File: src/rtl/regfile_wb_arbiter.sv
// Register-file write-back arbiter: two result channels, each buffered in a
// small FIFO, merged round-robin onto a single registered regfile write port.

module regfile_wb_fifo #(
  parameter int DEPTH = 2
) (
  input  logic        clk,
  input  logic        rst,
  input  logic        push,
  input  logic        pop,
  input  logic [4:0]  in_reg,
  input  logic [31:0] in_data,
  input  logic [4:0]  query_a,
  input  logic [4:0]  query_b,
  output logic        full,
  output logic        not_empty,
  output logic [4:0]  head_reg,
  output logic [31:0] head_data,
  output logic        hit_a,
  output logic        hit_b
);
  localparam int PW = $clog2(DEPTH);

  logic [PW-1:0] wr_ptr;
  logic [PW-1:0] rd_ptr;
  logic [PW:0]   cnt;
  logic [4:0]    reg_mem  [DEPTH];
  logic [31:0]   data_mem [DEPTH];
  logic          do_pop;

  assign full      = (cnt == (PW+1)'(DEPTH));
  assign not_empty = (cnt != '0);
  assign do_pop    = pop && not_empty;
  assign head_reg  = reg_mem[rd_ptr];
  assign head_data = data_mem[rd_ptr];

  always_ff @(posedge clk) begin
    if (rst) begin
      wr_ptr <= '0;
      rd_ptr <= '0;
      cnt    <= '0;
    end else begin
      if (push)   wr_ptr <= wr_ptr + 1'b1;
      if (do_pop) rd_ptr <= rd_ptr + 1'b1;
      case ({push, do_pop})
        2'b10:   cnt <= cnt + 1'b1;
        2'b01:   cnt <= cnt - 1'b1;
        default: cnt <= cnt;
      endcase
    end
  end

  always_ff @(posedge clk) begin
    if (push) begin
      reg_mem[wr_ptr]  <= in_reg;
      data_mem[wr_ptr] <= in_data;
    end
  end

  // A slot is live when its distance from the read pointer is below the count.
  always_comb begin
    logic [PW-1:0] off;
    hit_a = 1'b0;
    hit_b = 1'b0;
    off   = '0;
    for (int i = 0; i < DEPTH; i++) begin
      off = PW'(i) - rd_ptr;
      if ({1'b0, off} < cnt) begin
        if (reg_mem[i] == query_a) hit_a = 1'b1;
        if (reg_mem[i] == query_b) hit_b = 1'b1;
      end
    end
  end
endmodule

module regfile_wb_arbiter #(
  parameter int DEPTH = 2
) (
  input  logic        clk,
  input  logic        rst,
  input  logic        alu_valid,
  output logic        alu_ready,
  input  logic [4:0]  alu_reg,
  input  logic [31:0] alu_data,
  input  logic        mem_valid,
  output logic        mem_ready,
  input  logic [4:0]  mem_reg,
  input  logic [31:0] mem_data,
  output logic        WriteEnable,
  output logic [4:0]  WriteReg,
  output logic [31:0] WriteData,
  input  logic [4:0]  QueryA,
  input  logic [4:0]  QueryB,
  output logic        BusyA,
  output logic        BusyB,
  output logic        idle
);
  logic        alu_full, alu_ne, alu_hit_a, alu_hit_b;
  logic        mem_full, mem_ne, mem_hit_a, mem_hit_b;
  logic [4:0]  alu_head_reg, mem_head_reg;
  logic [31:0] alu_head_data, mem_head_data;
  logic        alu_push, mem_push, pop_alu, pop_mem, pop_any;
  logic        contended, grant_alu, last_gnt_alu;
  logic        vld_p1;
  logic [4:0]  reg_p1;
  logic [31:0] data_p1;

  assign alu_ready = !alu_full && !rst;
  assign mem_ready = !mem_full && !rst;
  assign alu_push  = alu_valid && alu_ready;
  assign mem_push  = mem_valid && mem_ready;

  // Round-robin only matters when both queues hold work.
  assign contended = alu_ne && mem_ne;
  assign grant_alu = contended ? !last_gnt_alu : alu_ne;
  assign pop_alu   = alu_ne && grant_alu;
  assign pop_mem   = mem_ne && !grant_alu;
  assign pop_any   = pop_alu || pop_mem;

  regfile_wb_fifo #(.DEPTH(DEPTH)) u_alu_fifo (
    .clk(clk), .rst(rst), .push(alu_push), .pop(pop_alu),
    .in_reg(alu_reg), .in_data(alu_data), .query_a(QueryA), .query_b(QueryB),
    .full(alu_full), .not_empty(alu_ne), .head_reg(alu_head_reg),
    .head_data(alu_head_data), .hit_a(alu_hit_a), .hit_b(alu_hit_b)
  );

  regfile_wb_fifo #(.DEPTH(DEPTH)) u_mem_fifo (
    .clk(clk), .rst(rst), .push(mem_push), .pop(pop_mem),
    .in_reg(mem_reg), .in_data(mem_data), .query_a(QueryA), .query_b(QueryB),
    .full(mem_full), .not_empty(mem_ne), .head_reg(mem_head_reg),
    .head_data(mem_head_data), .hit_a(mem_hit_a), .hit_b(mem_hit_b)
  );

  // Stage p1: registered write-back port
  always_ff @(posedge clk) begin
    if (rst) begin
      vld_p1       <= 1'b0;
      reg_p1       <= '0;
      data_p1      <= '0;
      last_gnt_alu <= 1'b0;
    end else begin
      vld_p1 <= pop_any;
      if (pop_any) begin
        reg_p1  <= pop_alu ? alu_head_reg  : mem_head_reg;
        data_p1 <= pop_alu ? alu_head_data : mem_head_data;
      end
      if (contended) last_gnt_alu <= grant_alu;
    end
  end

  assign WriteEnable = vld_p1;
  assign WriteReg    = reg_p1;
  assign WriteData   = data_p1;

  assign BusyA = alu_hit_a || mem_hit_a || (vld_p1 && (reg_p1 == QueryA));
  assign BusyB = alu_hit_b || mem_hit_b || (vld_p1 && (reg_p1 == QueryB));
  assign idle  = !alu_ne && !mem_ne && !vld_p1;
endmodule

File: config.mk
export PLATFORM = ihp-sg13g2
export DESIGN_NAME = regfile_wb_arbiter
export DESIGN_NICKNAME = d
export VERILOG_FILES = /design/src/rtl/regfile_wb_arbiter.sv
export SDC_FILE = /design/constraint.sdc
export NUM_CORES = 1
export LEC_CHECK = 0
export BUFFER_PORTS_ARGS = -buffer_cell sg13g2_buf_2
export CAP_MARGIN = 0
export CELL_PAD_IN_SITES_DETAIL_PLACEMENT = 1
export CELL_PAD_IN_SITES_GLOBAL_PLACEMENT = 1
export CORE_MARGIN = 20
export CORE_UTILIZATION = 48
export DETAILED_ROUTE_END_ITERATION = 10
export GPL_TIMING_DRIVEN = 0
export PLACE_DENSITY = 0.82
export SYNTH_ARGS = -nofsm -noshare
export SYNTH_HDL_FRONTEND = slang
export SYNTH_SLANG_ARGS = --single-unit
File: constraint.sdc
create_clock -name clk -period 1.15 [get_ports clk]
set_input_delay 0.0575 -clock clk [delete_from_list [all_inputs] [get_ports clk]]
set_output_delay 0.0575 -clock clk [all_outputs]
set_load 0.1 [all_outputs]
# ---- Word level (Yosys, flattened, before mapping)
# Memory sizes are Yosys's and may differ from the RTL's. A register that Yosys moved wholly into a read port is not among the register bits.
# Index checks and enable logic that the tools add are counted.
dict set report word_totals {
  output_inout_bits 43
  regBits 47
  inputBits 88
  mem_bits_rw 148
  wordCells 109
  mem_count 4
}
dict set report op_classes {
  reduce_logical 30
  n_mux 33
  addsub 12
  n_lt_le_gt_ge 4
  eq_ne 16
}
# name depth width rd rd_ports_with_merged_regs wr line_no
set memory_table {}
lappend memory_table {u_alu_fifo.data_mem 2 32 1 1 1 28} ;# logic [31:0] data_mem [DEPTH];
lappend memory_table {u_mem_fifo.data_mem 2 32 1 1 1 28}
lappend memory_table {u_alu_fifo.reg_mem 2 5 3 1 1 27} ;# logic [4:0] reg_mem [DEPTH];
lappend memory_table {u_mem_fifo.reg_mem 2 5 3 1 1 27}
# operator count
set op_table {}
lappend op_table {{equality test 5 bit} 10}
lappend op_table {{2-to-1 mux 32 bit} 1}
lappend op_table {{2-to-1 mux 1 bit} 29}
lappend op_table {{logical AND 1 bit} 13}
lappend op_table {{equality test 2 bit, second input constant} 4}
lappend op_table {{logical NOT 1 bit} 8}
lappend op_table {{less-than comparator 1 x 2 -> 1 bit} 4}
lappend op_table {{case mux 2 bit (2 select lines)} 2}
lappend op_table {{nonzero test 2 bit} 4}
lappend op_table {{logical OR 1 bit} 5}
lappend op_table {{2-to-1 mux 5 bit} 1}
lappend op_table {{adder 1 bit, second input constant} 4}
lappend op_table {{adder 2 x 1 -> 2 bit, second input constant} 2}
lappend op_table {{equality test 2 x 1 -> 1 bit, second input constant} 2}
lappend op_table {{subtractor 1 bit, first input constant} 4}
lappend op_table {{subtractor 2 x 1 -> 2 bit, second input constant} 2}

# ---- Logic depth before layout (Yosys ltp)
# Gate-level depths: netlist of run 1.
dict set report logic_depth {
  depth_word 8
  ltp_mapped 8
  ltp_nobuf 4
}

# ---- Modules after synthesis
# From an unflattened synthesis of run 1, not the netlist that was laid out.
dict set report hier_totals {
  hier_cells 703
  area_unflattened_um2 17494.4
}
# mod instances cells_each area_each_um2
set modules_own_cells {}
lappend modules_own_cells {regfile_wb_fifo 2 254 6807.6}
lappend modules_own_cells {regfile_wb_arbiter 1 195 3879.2}

# ---- Worst setup path before layout of run 1
# Ideal clock, no wire load.
dict set report synth_path {
  path_kind {flip-flop to output port}
  start {register reg_p1[4] (netlist: WriteReg[4])}
  end {output port BusyB}
  n_path_buf 0
  arrival_ps 1702
  stages_incl_launch_ff 5
  required_time_ps 1092
  setup_slack_ps -610
  path_cell_list {dfrbpq_1 -> xor2_1 -> nor4_1 -> a22oi_1 -> nand4_1}
}
dict set report synth_between {
  elab_chain_cells 3
}
# item line_no
set synth_lines {}
lappend synth_lines {{from (decl)} 105} ;# logic [4:0] reg_p1;
lappend synth_lines {{from (signal assigned)} 144} ;# reg_p1 <= pop_alu ? alu_head_reg : mem_head_reg;
lappend synth_lines {{equality test 5 bit} 156} ;# assign BusyB = alu_hit_b || mem_hit_b || (vld_p1 && (reg_p1 == QueryB));
lappend synth_lines {{logical AND 1 bit} 156}
lappend synth_lines {{logical OR 1 bit} 156}
lappend synth_lines {{to (decl)} 95} ;# output logic BusyB,
# Every way passes these cells.

# ---- Final worst setup path of run 1
dict set report layout_path {
  start {register u_mem_fifo.cnt[1]}
  end {register reg_p1[1] (netlist: WriteReg[1])}
}
dict set report layout_between {
  elab_chain_cells 6
}
# item line_no
set layout_lines {}
lappend layout_lines {{from (decl)} 26} ;# logic [PW:0] cnt;
lappend layout_lines {{from (signal assigned)} 46} ;# 2'b10: cnt <= cnt + 1'b1;
lappend layout_lines {{from (signal assigned)} 47} ;# 2'b01: cnt <= cnt - 1'b1;
lappend layout_lines {{from (signal assigned)} 48} ;# default: cnt <= cnt;
lappend layout_lines {{nonzero test 2 bit *} 32} ;# assign not_empty = (cnt != '0);
lappend layout_lines {{logical AND 1 bit} 114} ;# assign contended = alu_ne && mem_ne;
lappend layout_lines {{2-to-1 mux 1 bit} 115} ;# assign grant_alu = contended ? !last_gnt_alu : alu_ne;
lappend layout_lines {{logical NOT 1 bit} 117} ;# assign pop_mem = mem_ne && !grant_alu;
lappend layout_lines {{logical AND 1 bit} 117}
lappend layout_lines {{logical OR 1 bit} 118} ;# assign pop_any = pop_alu || pop_mem;
# Mark *: on every way between the ends. The rest lies on a longest branch, timed or not.
# A chain may end at the register's enable or synchronous reset.

==> results by group, run 1 <==
Run status
  – Status: finished with violations
  – Failing checks: fanout limit, setup timing

GRT
  – Vias in the first global route: 9430
  – Total GRT Usage: 13.3%
  – Initial antenna violation count: 0
  – First-pass GRT wire length: 79700 um
  – Largest net degree at the start of global routing: 17
  – Remaining Overflow, GRT: 0

STA
  – Worst Clk Skew: 0.0105 ns
  – Fmax: 658 MHz
  – Pins over their fanout limit: 1
  – Worst-margin pin slew: 0.307 ns
  – Max Slew Vio Count: 0
  – RSZ-0062 raised after global routing: yes
  – Final period util: 132%
  – Hold Vio Cnt, Final: 0
  – Final setup vio count: 198
  – Setup WS post-layout: -0.369 ns
  – Slew HR: 87.8%
  – Time the worst path needs with I/O delays and setup: 1.52 ns
  – Fin Hold WS: 0.237 ns
  – TNS Setup: -38.98 ns

Setup path
  – Crit start category: flip-flop
  – Data required, critical path: 1.40 ns
  – Reg2Reg Setup Slack: -0.37 ns
  – CP arrival: 1.77 ns
  – CP max FO: 7
  – CP Class: reg -> reg
  – CP Capture Type: flip-flop

Layout
  – Nets: 1520
  – Fraction of layout instances using a drive strength above 1: 23.9%
  – Non-filler cells, final: 1437
  – Fillers: 1977
  – Area Growth Syn to Fin: 48.3%
  – ANT cells: 0

Clock network
  – Worst-skew pair later-pin latency: 0.39 ns
  – Max Root-Sink Buffers: 3
  – Clock slew seen by the registers of the worst setup and hold paths: 0.03 ns
  – Deepest level of the CTS H-tree: 5
  – Total CTS buffers: 49
  – CTS sink count: 197
  – CTS tree: done
  – Root Driver: buf_8

Route
  – Vias per inst: 6.52
  – WL final: 60700 um
  – Via Count: 9368
  – DRC: 0
  – Post-DR wirelength/cell: 42.2 um
  – DR pass1 iterations: 5
  – DR iter-0 viols: 809
  – Detail Route Antenna Nets: 0

Placed design
  – Placed insts: 1234
  – I/O Buffers: 118
  – GPL Wtd Cong: 0.517
  – Hpwl dp: 34200 um

Floorplan
  – DIE WIDTH: 234 um
  – I/O pin total: 131
  – Core area: 36500 um^2
  – Die Area: 54500 um^2
  – Row Count: 50
  – Starting Density: 49.3%
  – Die Y: 234 um
  – Tap Count: 0

Worst hold path
  – Min-Delay Path Class: in -> reg

Yosys
  – Distinct cell type count after synthesis: 27
  – Synthesized flop and latch total: 197
  – Syn avg cell area: 20.8 um^2
  – Mapped Cells: 863
  – Synth warn: 1
  – Register area share after synthesis: 53.7%
  – Cell Area, Synth: 18000 um^2

Power
  – Lkg Pwr: 726 nW
  – Total power: 24.4 mW
  – Pwr per Cell Area: 916 nW/um^2
  – Peak VDD IR: 0.0139 V

Run
  – Max capacitance violation total: 0
[metal layers]
metal	up-vias	GRT usage, %	routed length [um]
Metal2	4685	34.9	32000
Metal1	4124	-	-
Metal5	-	0	20
Metal4	6	0.865	4850
Metal3	553	19.2	23900
[metrics by stage]
step	util, %	setup WS, ns	instance area, um^2
floorplan	-	-0.364	19400
detailed placement	57.3	-0.821	20900
finish	73.1	-0.369	26700
CTS	72.1	-0.354	26300
global route	73.1	-0.406	26700
global placement	56.2	-0.152	20500
[layout make-up]
type / count / area, um^2 / share of cell area, %
plain buffers: 66 / 1240 / 4.65
tie cells: 197 / 1430 / 5.36
clock buffers: 51 / 1520 / 5.70
flip-flops and latches: 197 / 9670 / 36.3
clock inverters: 5 / 27.2 / 0.102
repair buffers: 333 / 5270 / 19.8
multi-input cells: 581 / 7460 / 28.0
inverters: 7 / 41.7 / 0.157
[sequential cells by signal (all words and copies together), names as in the netlist, named ones only]
signal	flops
WriteData	32
WriteEnable	1
WriteReg	5
last_gnt_alu	1
u_alu_fifo.cnt	2
u_alu_fifo.data_mem	64
u_alu_fifo.rd_ptr	1
u_alu_fifo.reg_mem	10
u_alu_fifo.wr_ptr	1
u_mem_fifo.cnt	2
u_mem_fifo.data_mem	64
u_mem_fifo.rd_ptr	1
u_mem_fifo.reg_mem	10
u_mem_fifo.wr_ptr	1
[worst paths after layout]
kind / endpoint / depth (start not counted) / start
setup / recovery: WriteReg[1]$_SDFFE_PP0P_ / 10 / u_mem_fifo.cnt[1]$_SDFFE_PP0P_
hold / removal: u_alu_fifo.reg_mem[0][2]$_DFFE_PP_ / 3 / alu_reg[2]
setup reg to reg: WriteReg[1]$_SDFFE_PP0P_ / 10 / u_mem_fifo.cnt[1]$_SDFFE_PP0P_
hold reg to reg: WriteData[11]$_SDFFE_PP0P_ / 2 / WriteData[11]$_SDFFE_PP0P_
[power by group]
group / total, mW / switching (mW) / internal, mW
sequential: 12.3 / 0.901 / 11.4
combinational: 5.69 / 3.06 / 2.63
clock: 6.48 / 2.31 / 4.17
total: 24.4 / 6.27 / 18.2
[what timing repair did]
item / 4_1_cts / 5_1_grt
pin swaps: 92 / 64
setup buffers: 56 / 27
resized for setup: 243 / 64
hold buffers: 77 / 0
setup endpoints to repair: 191 / 197
endpoints found under the hold margin: 154 / 0
gates cloned: 0 / 0
[critical path: stages (launching register included)]
cell      delay [ns]
dfrbpq_2        0.19
buf_8           0.08
buf_8           0.07
o21ai_1         0.17
buf_4           0.18
buf_8           0.09
buf_16          0.07
buf_16          0.07
a22oi_1         0.09
o21ai_1         0.25
a21oi_2         0.12
[logic make-up after synthesis]
family	count (synthesis)	share of synthesized area (%)
flops	197	53.7
other cells	1	0.0404
xor+xnor	55	4.44
buf+inv	84	5.59
mux	185	18.7
simple gates	234	11.5
compound gates	107	6.08
[synthesized netlist by cell type (all sizes together)]
cell type	number	area, um^2
dfrbpq	197	9650
mux2	185	3360
buf	77	965
nand2	77	559
xor2	44	639
a21oi	43	390
nand2b	40	368
nand3	31	281
nand4	26	283
nor2	24	174
a21o	23	292
o21ai	21	191
a22oi	19	206
and3	16	203
xnor2	11	160
nor4	9	98.0
inv	7	39.9
and2	5	45.4
or2	4	36.3
nor3	2	18.1
a221oi	1	14.5
tiehi	1	7.26
[layout by cell type, fill, tap and decap left out, types with 3 or more instances in the layout]
cell type	count
buf_4	8
buf_16	65
nor4_1	6
a22oi_1	19
nand4_1	26
nand2b_2	3
a21oi_1	31
buf_2	151
xnor2_1	11
a21oi_2	12
a21o_1	23
nor2_1	20
and3_1	11
tiehi	197
nand2b_1	37
and3_2	5
nor2_2	4
xor2_1	44
dfrbpq_2	10
o21ai_1	21
nor4_2	3
buf_1	72
mux2_1	185
dlygate4sd3_1	77
buf_8	77
nand2_1	77
dfrbpq_1	187
inv_1	10
or2_1	4
nand3_1	31
and2_1	3
No activity file was read; power rests on OpenSTA's default activity.
==> run 2, diff against run 1 <==
--- a/config.mk
+++ b/config.mk
@@ -14,6 +14,8 @@
 export DETAILED_ROUTE_END_ITERATION = 10
 export GPL_TIMING_DRIVEN = 0
 export PLACE_DENSITY = 0.82
+export SKIP_LAST_GASP = 1
+export SLEW_MARGIN = 20
 export SYNTH_ARGS = -nofsm -noshare
 export SYNTH_HDL_FRONTEND = slang
 export SYNTH_SLANG_ARGS = --single-unit
==> run 2 against run 1 <==
The flow still finishes with violations (fanout limit, setup timing). Clock skew up 0.0039 ns. Cell count up 0.42%. Worst hold slack better by 0.0083 ns. First-iteration DRC count down 9.0%. Sequential share of layout area down 0.47 points. Critical path type unchanged.
==> results by group, run 2 (synthesis results as in run 1) <==
Run status
  – Status: finished with violations
  – Failing checks: fanout limit, setup timing

Floorplan
  – Row Count: 50
  – Die Y: 234 um
  – Core area: 36500 um^2
  – I/O pin total: 131
  – Tap Count: 0
  – Starting Density: 49.3%
  – Die Area: 54500 um^2
  – DIE WIDTH: 234 um

Power
  – Pwr per Cell Area: 913 nW/um^2
  – Peak VDD IR: 0.0215 V
  – Lkg Pwr: 708 nW

Route
  – Vias per inst: 6.60
  – WL final: 63900 um
  – Post-DR wirelength/cell: 44.3 um
  – Detail Route Antenna Nets: 0
  – DR pass1 iterations: 5
  – Via Count: 9525
  – DRC: 0
  – DR iter-0 viols: 736

Layout
  – Post-route cell area: 27000 um^2
  – Most common cell after layout, fill and taps aside: tiehi
  – Area Growth Syn to Fin: 50.2%
  – Non-filler cells, final: 1443
  – ANT cells: 0
  – Fillers: 1962
  – Fraction of layout instances using a drive strength above 1: 23.8%
  – Commonest non-fill, non-tap cells in the layout: tiehi, dfrbpq_1, mux2_1, buf_2, buf_8
  – Nets: 1526

Placed design
  – DP Area: 20900 um^2
  – Pre-CTS WS: -0.821 ns
  – GPL Wtd Cong: 0.517
  – I/O Buffers: 118
  – Hpwl dp: 34200 um
  – Placed insts: 1234

Setup path
  – CP Capture Type: flip-flop
  – CP arrival: 1.84 ns
  – Reg2Reg Setup Slack: -0.45 ns
  – Reg-to-Reg End: WriteData[22]$_SDFFE_PP0P_
  – Worst Setup EP: WriteData[22]$_SDFFE_PP0P_
  – Crit start category: flip-flop
  – CP Class: reg -> reg
  – Reg2reg start: u_mem_fifo.cnt[1]$_SDFFE_PP0P_
  – CP max FO: 6
  – Data required, critical path: 1.39 ns
  – Reg2Reg Depth: 11
  – Critical path origin: u_mem_fifo.cnt[1]$_SDFFE_PP0P_

STA
  – Final period util: 139%
  – Pins over their fanout limit: 1
  – Final setup vio count: 189
  – Fin Hold WS: 0.245 ns
  – Setup WS post-layout: -0.449 ns
  – Time the worst path needs with I/O delays and setup: 1.60 ns
  – Worst Clk Skew: 0.0144 ns
  – Fmax: 625 MHz
  – Max Slew Vio Count: 0
  – RSZ-0062 raised after global routing: yes
  – Hold Vio Cnt, Final: 0
  – Slew HR: 88.5%
  – Worst-margin pin slew: 0.288 ns
  – TNS Setup: -46.18 ns

GRT
  – Vias in the first global route: 9483
  – First-pass GRT wire length: 79800 um
  – Initial antenna violation count: 0
  – Remaining Overflow, GRT: 0
  – Largest net degree at the start of global routing: 17
  – Total GRT Usage: 13.2%

Worst hold path
  – Min-Delay Path Class: in -> reg

Clock network
  – Clock slew seen by the registers of the worst setup and hold paths: 0.04 ns
  – Worst-skew pair later-pin latency: 0.38 ns
  – Root Driver: buf_8
  – CTS sink count: 197
  – Max Root-Sink Buffers: 3
  – Deepest level of the CTS H-tree: 5
  – Total CTS buffers: 49
  – CTS tree: done

Run
  – Max capacitance violation total: 0
==> run 2: changes by cell type in the layout (fill, tap and decap cells not counted), moves of 2 or more <==
cell    change
buf_2      -11
nor2_2      +2
buf_1       +4
buf_8       +9
and3_1      +2
and3_2      -2
buf_16      +5
nor2_1      -2
==> run 2: worst max-delay path, cell delays in order, from the launching register on <==
cell and delay (ns):
dfrbpq_2 0.20, buf_8 0.08, buf_2 0.08, o21ai_1 0.16
buf_4 0.18, buf_16 0.10, buf_16 0.07, buf_16 0.06
buf_16 0.07, nand4_1 0.22, nand3_1 0.14, a21oi_1 0.08
==> run 2: layout make-up <==
| cell class | count | area, um^2 | area share, % |
|---|---|---|---|
| inverter | 7 | 39.9 | 0.148 |
| timing repair buffer | 334 | 5420 | 20.1 |
| buffer | 71 | 1440 | 5.35 |
| sequential | 197 | 9670 | 35.8 |
| multi-input combinational | 581 | 7450 | 27.6 |
| tie | 197 | 1430 | 5.29 |
| clock buffer | 51 | 1520 | 5.62 |
| clock inverter | 5 | 27.2 | 0.101 |
==> run 2: how the worst min path moves through the flow <==
stage / cells after the start / slack (ns) / startpoint / end
floorplan: 1 / 0.19 / alu_data[10] / u_alu_fifo.data_mem[0][10]$_DFFE_PP_
global placement: 2 / 0.25 / mem_data[9] / u_mem_fifo.data_mem[0][9]$_DFFE_PP_
detailed placement: 2 / 0.26 / mem_data[9] / u_mem_fifo.data_mem[0][9]$_DFFE_PP_
CTS: 3 / 0.22 / alu_data[28] / u_alu_fifo.data_mem[0][28]$_DFFE_PP_
global route: 3 / 0.21 / mem_reg[1] / u_mem_fifo.reg_mem[0][1]$_DFFE_PP_
finish: 3 / 0.24 / alu_data[3] / u_alu_fifo.data_mem[0][3]$_DFFE_PP_
==> run 2: per-layer routing <==
metal	routed length (um)	track usage, %
Metal4	5130	0.881
Metal5	23	0
Metal2	34100	34.9
Metal3	24700	19.0
==> run 2: what timing repair did <==
item | CTS | global route
gates cloned | 0 | 0
resized for setup | 227 | 86
setup buffers | 56 | 32
endpoints found under the setup margin | 191 | 193
pin swaps | 91 | 52
hold endpoints to repair | 154 | 0
hold buffers | 77 | 0
==> run 2: report_power, final <==
group,total [mW],internal (mW),switching [mW]
sequential,12.3,11.4,0.925
clock,6.56,4.17,2.38
combinational,5.82,2.67,3.14
total,24.7,18.2,6.45
==> run 2: per-stage QoR <==
step                      util (%)  total power, mW
after global routing          74.0             25.2
final                         74.0             24.7
after floorplan                  -             15.2
after CTS                     71.4             23.6
after global placement        56.2             16.3
after detailed placement      57.3             16.6
==> run 3, diff against run 2 <==
--- a/config.mk
+++ b/config.mk
@@ -10,12 +10,13 @@
 export CELL_PAD_IN_SITES_DETAIL_PLACEMENT = 1
 export CELL_PAD_IN_SITES_GLOBAL_PLACEMENT = 1
 export CORE_MARGIN = 20
-export CORE_UTILIZATION = 48
+export CORE_UTILIZATION = 49
 export DETAILED_ROUTE_END_ITERATION = 10
 export GPL_TIMING_DRIVEN = 0
-export PLACE_DENSITY = 0.82
+export PLACE_DENSITY = 0.83
 export SKIP_LAST_GASP = 1
 export SLEW_MARGIN = 20
 export SYNTH_ARGS = -nofsm -noshare
 export SYNTH_HDL_FRONTEND = slang
+export SYNTH_HIERARCHICAL = 1
 export SYNTH_SLANG_ARGS = --single-unit
==> run 3 against run 2 <==
The flow still finishes with violations (fanout limit, setup timing). Sequential share of layout area up 0.55 points. Power is 4.4% lower. Worst setup slack improved by 0.069 ns. Fmax rose by 4.5%. Die area fell by 3.9%. Count of clock-buffer cells in the layout is 1 higher. Cell area fell by 1.2%. Global-route usage shrank 2.8 points. Routed wire length shrank 23%. Synthesized cell count fell by 19%. Register-to-register slack better by 0.099 ns. Worst hold slack got worse by 0.088 ns. Highest routed layer unchanged.
==> results by group, run 3 <==
GRT
  – Largest net degree at the start of global routing: 17
  – Vias in the first global route: 7703
  – Remaining Overflow, GRT: 0
  – First-pass GRT wire length: 60200 um
  – Total GRT Usage: 10.4%
  – Initial antenna violation count: 0

Placed design
  – Pre-CTS WS: -0.869 ns
  – I/O Buffers: 130
  – Hpwl dp: 27000 um
  – GPL Wtd Cong: 0.505

Setup path
  – Critical Path Most Common Cell: o21ai_1
  – Crit path buffers/inverters: 1
  – CP arrival: 1.47 ns
  – Critical path, cell by cell: xnor2_1 -> nand4_1 -> o21ai_1 -> nor2_2 -> o21ai_1 -> buf_8
  – CP Capture Type: primary output
  – CP max FO: 4
  – Crit start category: flip-flop
  – Data required, critical path: 1.09 ns
  – Slowest cell on the critical path: dfrbpq_1
  – Max incr delay on CP: 0.24 ns
  – CP delay by family, top: compound AO/OA/AOI/OAI gates
  – CP Class: reg -> out

Yosys
  – Cell Area, Synth: 17500 um^2
  – Largest cells by area after synthesis: dfrbpq_1, mux2_1, xnor2_1
  – Synthesized flop and latch total: 197
  – Count leader, synth: mux2_1
  – Syn avg cell area: 24.9 um^2
  – Cell accounting for the most synthesized area: dfrbpq_1
  – Mapped Cells: 703
  – Commonest cells post-synth: mux2_1, dfrbpq_1, xnor2_1
  – Most used DFF post-synth: dfrbpq_1
  – Yosys top cell area share: 55.2%
  – Synth warn: 5
  – Distinct cell type count after synthesis: 29
  – Register area share after synthesis: 55.2%

Route
  – DRC: 0
  – Top routing layer in use: Metal5
  – DR iter-0 viols: 472
  – WL final: 49400 um
  – Routed wl Metal4: 1420 um
  – Via Count: 7565
  – Detail Route Antenna Nets: 0
  – DR pass1 iterations: 4
  – Routed length on Metal2: 28800 um
  – Post-DR wirelength/cell: 38.5 um
  – Vias per inst: 5.90
  – Metal3 wire len: 19200 um

Power
  – Lkg Pwr: 681 nW
  – Clock group share of total power: 27.6%
  – Power Internal: 18.2 mW
  – Comb pwr share: 20.7%
  – Seq pwr share: 51.7%
  – Net Switching: 5.35 mW
  – Pwr per Cell Area: 884 nW/um^2
  – Peak VDD IR: 0.0117 V
  – Net Sw Frac: 22.7%

Floorplan
  – Tap Count: 0
  – Core area: 34900 um^2
  – Die Y: 229 um
  – DIE WIDTH: 229 um
  – Starting Density: 50.1%
  – Die Area: 52400 um^2
  – Row Count: 49
  – I/O pin total: 131

Clock network
  – CTS sink count: 197
  – Max Root-Sink Buffers: 3
  – CTS tree: done
  – Clock slew seen by the registers of the worst setup and hold paths: 0.03 ns
  – Total CTS buffers: 49
  – Deepest level of the CTS H-tree: 5
  – Worst-skew pair later-pin latency: 0.38 ns
  – Root Driver: buf_8

Run
  – Max capacitance violation total: 0

STA
  – Final setup vio count: 194
  – Worst-margin pin slew: 0.237 ns
  – Fin Hold WS: 0.156 ns
  – Pins over their fanout limit: 1
  – Slew HR: 90.5%
  – Hold Vio Cnt, Final: 0
  – Max Slew Vio Count: 0
  – Worst Clk Skew: 0.00710 ns
  – RSZ-0062 raised after global routing: yes
  – Setup WS post-layout: -0.380 ns
  – Time the worst path needs with I/O delays and setup: 1.53 ns
  – Fmax: 654 MHz
  – Final period util: 133%

Run status
  – Status: finished with violations
  – Failing checks: fanout limit, setup timing

Layout
  – Most common cell after layout, fill and taps aside: mux2_1
  – Fraction of layout instances using a drive strength above 1: 28.9%
  – Nets: 1364
  – Commonest non-fill, non-tap cells in the layout: mux2_1, tiehi, dfrbpq_1, buf_2, buf_16
  – Area Growth Syn to Fin: 52.4%
  – Fillers: 1738
  – ANT cells: 0

Worst hold path
  – Min-Delay Path Class: in -> reg
==> run 3: cell types whose count changed in the layout (fill, tap and decap cells not counted), moves of 25 or more <==
cell / delta
nand2_1: -74
a21oi_1: -31
buf_1: -34
nand3_1: -25
xnor2_1: +29
xor2_1: -27
and2_1: +34
nand2b_1: -35
mux2_1: +60
==> run 3: stage by stage <==
stage | setup TNS, ns | total power [mW] | util, % | std cells | instance area [um^2]
finish | -34.40 | 23.6 | 76.3 | 1282 | 26700
global route | -45.90 | 24.2 | 76.3 | 1282 | 26700
CTS | -11.94 | 22.7 | 72.5 | 1255 | 25300
detailed placement | -105.16 | 15.7 | 58.6 | 1066 | 20500
global placement | -7.15 | 15.5 | 57.8 | 1027 | 20200
floorplan | -37.23 | 14.7 | - | 897 | 19000
==> run 3: worst min-delay path: cells and delay by family <==
kind                   cells  cell delay, ns
and+or+nand+nor            2            0.14
buffers and inverters      3            0.24
AOI/OAI and AO/OA          1            0.05
==> run 3: metal layers <==
metal   up-vias  global-route usage (%)
Metal4        3                   0.160
Metal5        -                       0
Metal1     3611                       -
Metal3      175                    15.3
Metal2     3776                    27.4
==> run 3: power by group through the flow <==
stage	sequential, mW	clock (mW)	combinational (mW)
floorplan	12.5	0	2.16
global placement	12.1	0	3.42
detailed placement	12.1	0	3.55
CTS	12.1	6.37	4.29
global route	12.3	6.80	5.11
finish	12.2	6.50	4.87
==> run 3: area by class of cell <==
| cell class | instances | area [um^2] | area share (%) |
|---|---|---|---|
| clock inverters | 5 | 27.2 | 0.102 |
| flip-flops and latches | 197 | 9690 | 36.3 |
| multi-input cells | 465 | 7190 | 26.9 |
| clock buffers | 52 | 1530 | 5.72 |
| tie cells | 197 | 1430 | 5.36 |
| plain buffers | 34 | 1030 | 3.88 |
| inverters | 2 | 18.1 | 0.0680 |
| repair buffers | 330 | 5750 | 21.6 |
==> run 3: what timing repair did <==
action                                  in CTS  in global routing
endpoints found under the hold margin      153                  0
setup buffers                               58                 37
hold buffers                                76                  0
gates resized for setup                    207                 87
endpoints found under the setup margin     187                195
pin swaps                                   25                 12
cloned                                       0                  0
==> run 3: logic make-up (layout without fill, tap and decap cells) <==
group / after synthesis / after routing / share of synthesized area (%)
xor+xnor: 57 / 57 / 4.73
simple gates: 92 / 92 / 4.74
other cells: 3 / 197 / 0.124
buf+inv: 38 / 423 / 4.48
compound gates: 57 / 57 / 3.75
mux: 259 / 259 / 27.0
flops: 197 / 197 / 55.2
==> run 3: worst paths after layout <==
kind	start	endpoint	slack (ns)	cells past startpoint
worst max-delay path	u_mem_fifo/reg_mem[0][0]$_DFFE_PP_	BusyB	-0.38	6
worst min-delay path	mem_valid	u_mem_fifo/cnt[1]$_SDFFE_PP0P_	0.16	6
worst max register to register	u_alu_fifo/cnt[0]$_SDFFE_PP0P_	u_alu_fifo/data_mem[0][22]$_DFFE_PP_	-0.35	11
worst min register to register	u_mem_fifo/data_mem[0][17]$_DFFE_PP_	u_mem_fifo/data_mem[0][17]$_DFFE_PP_	0.32	1
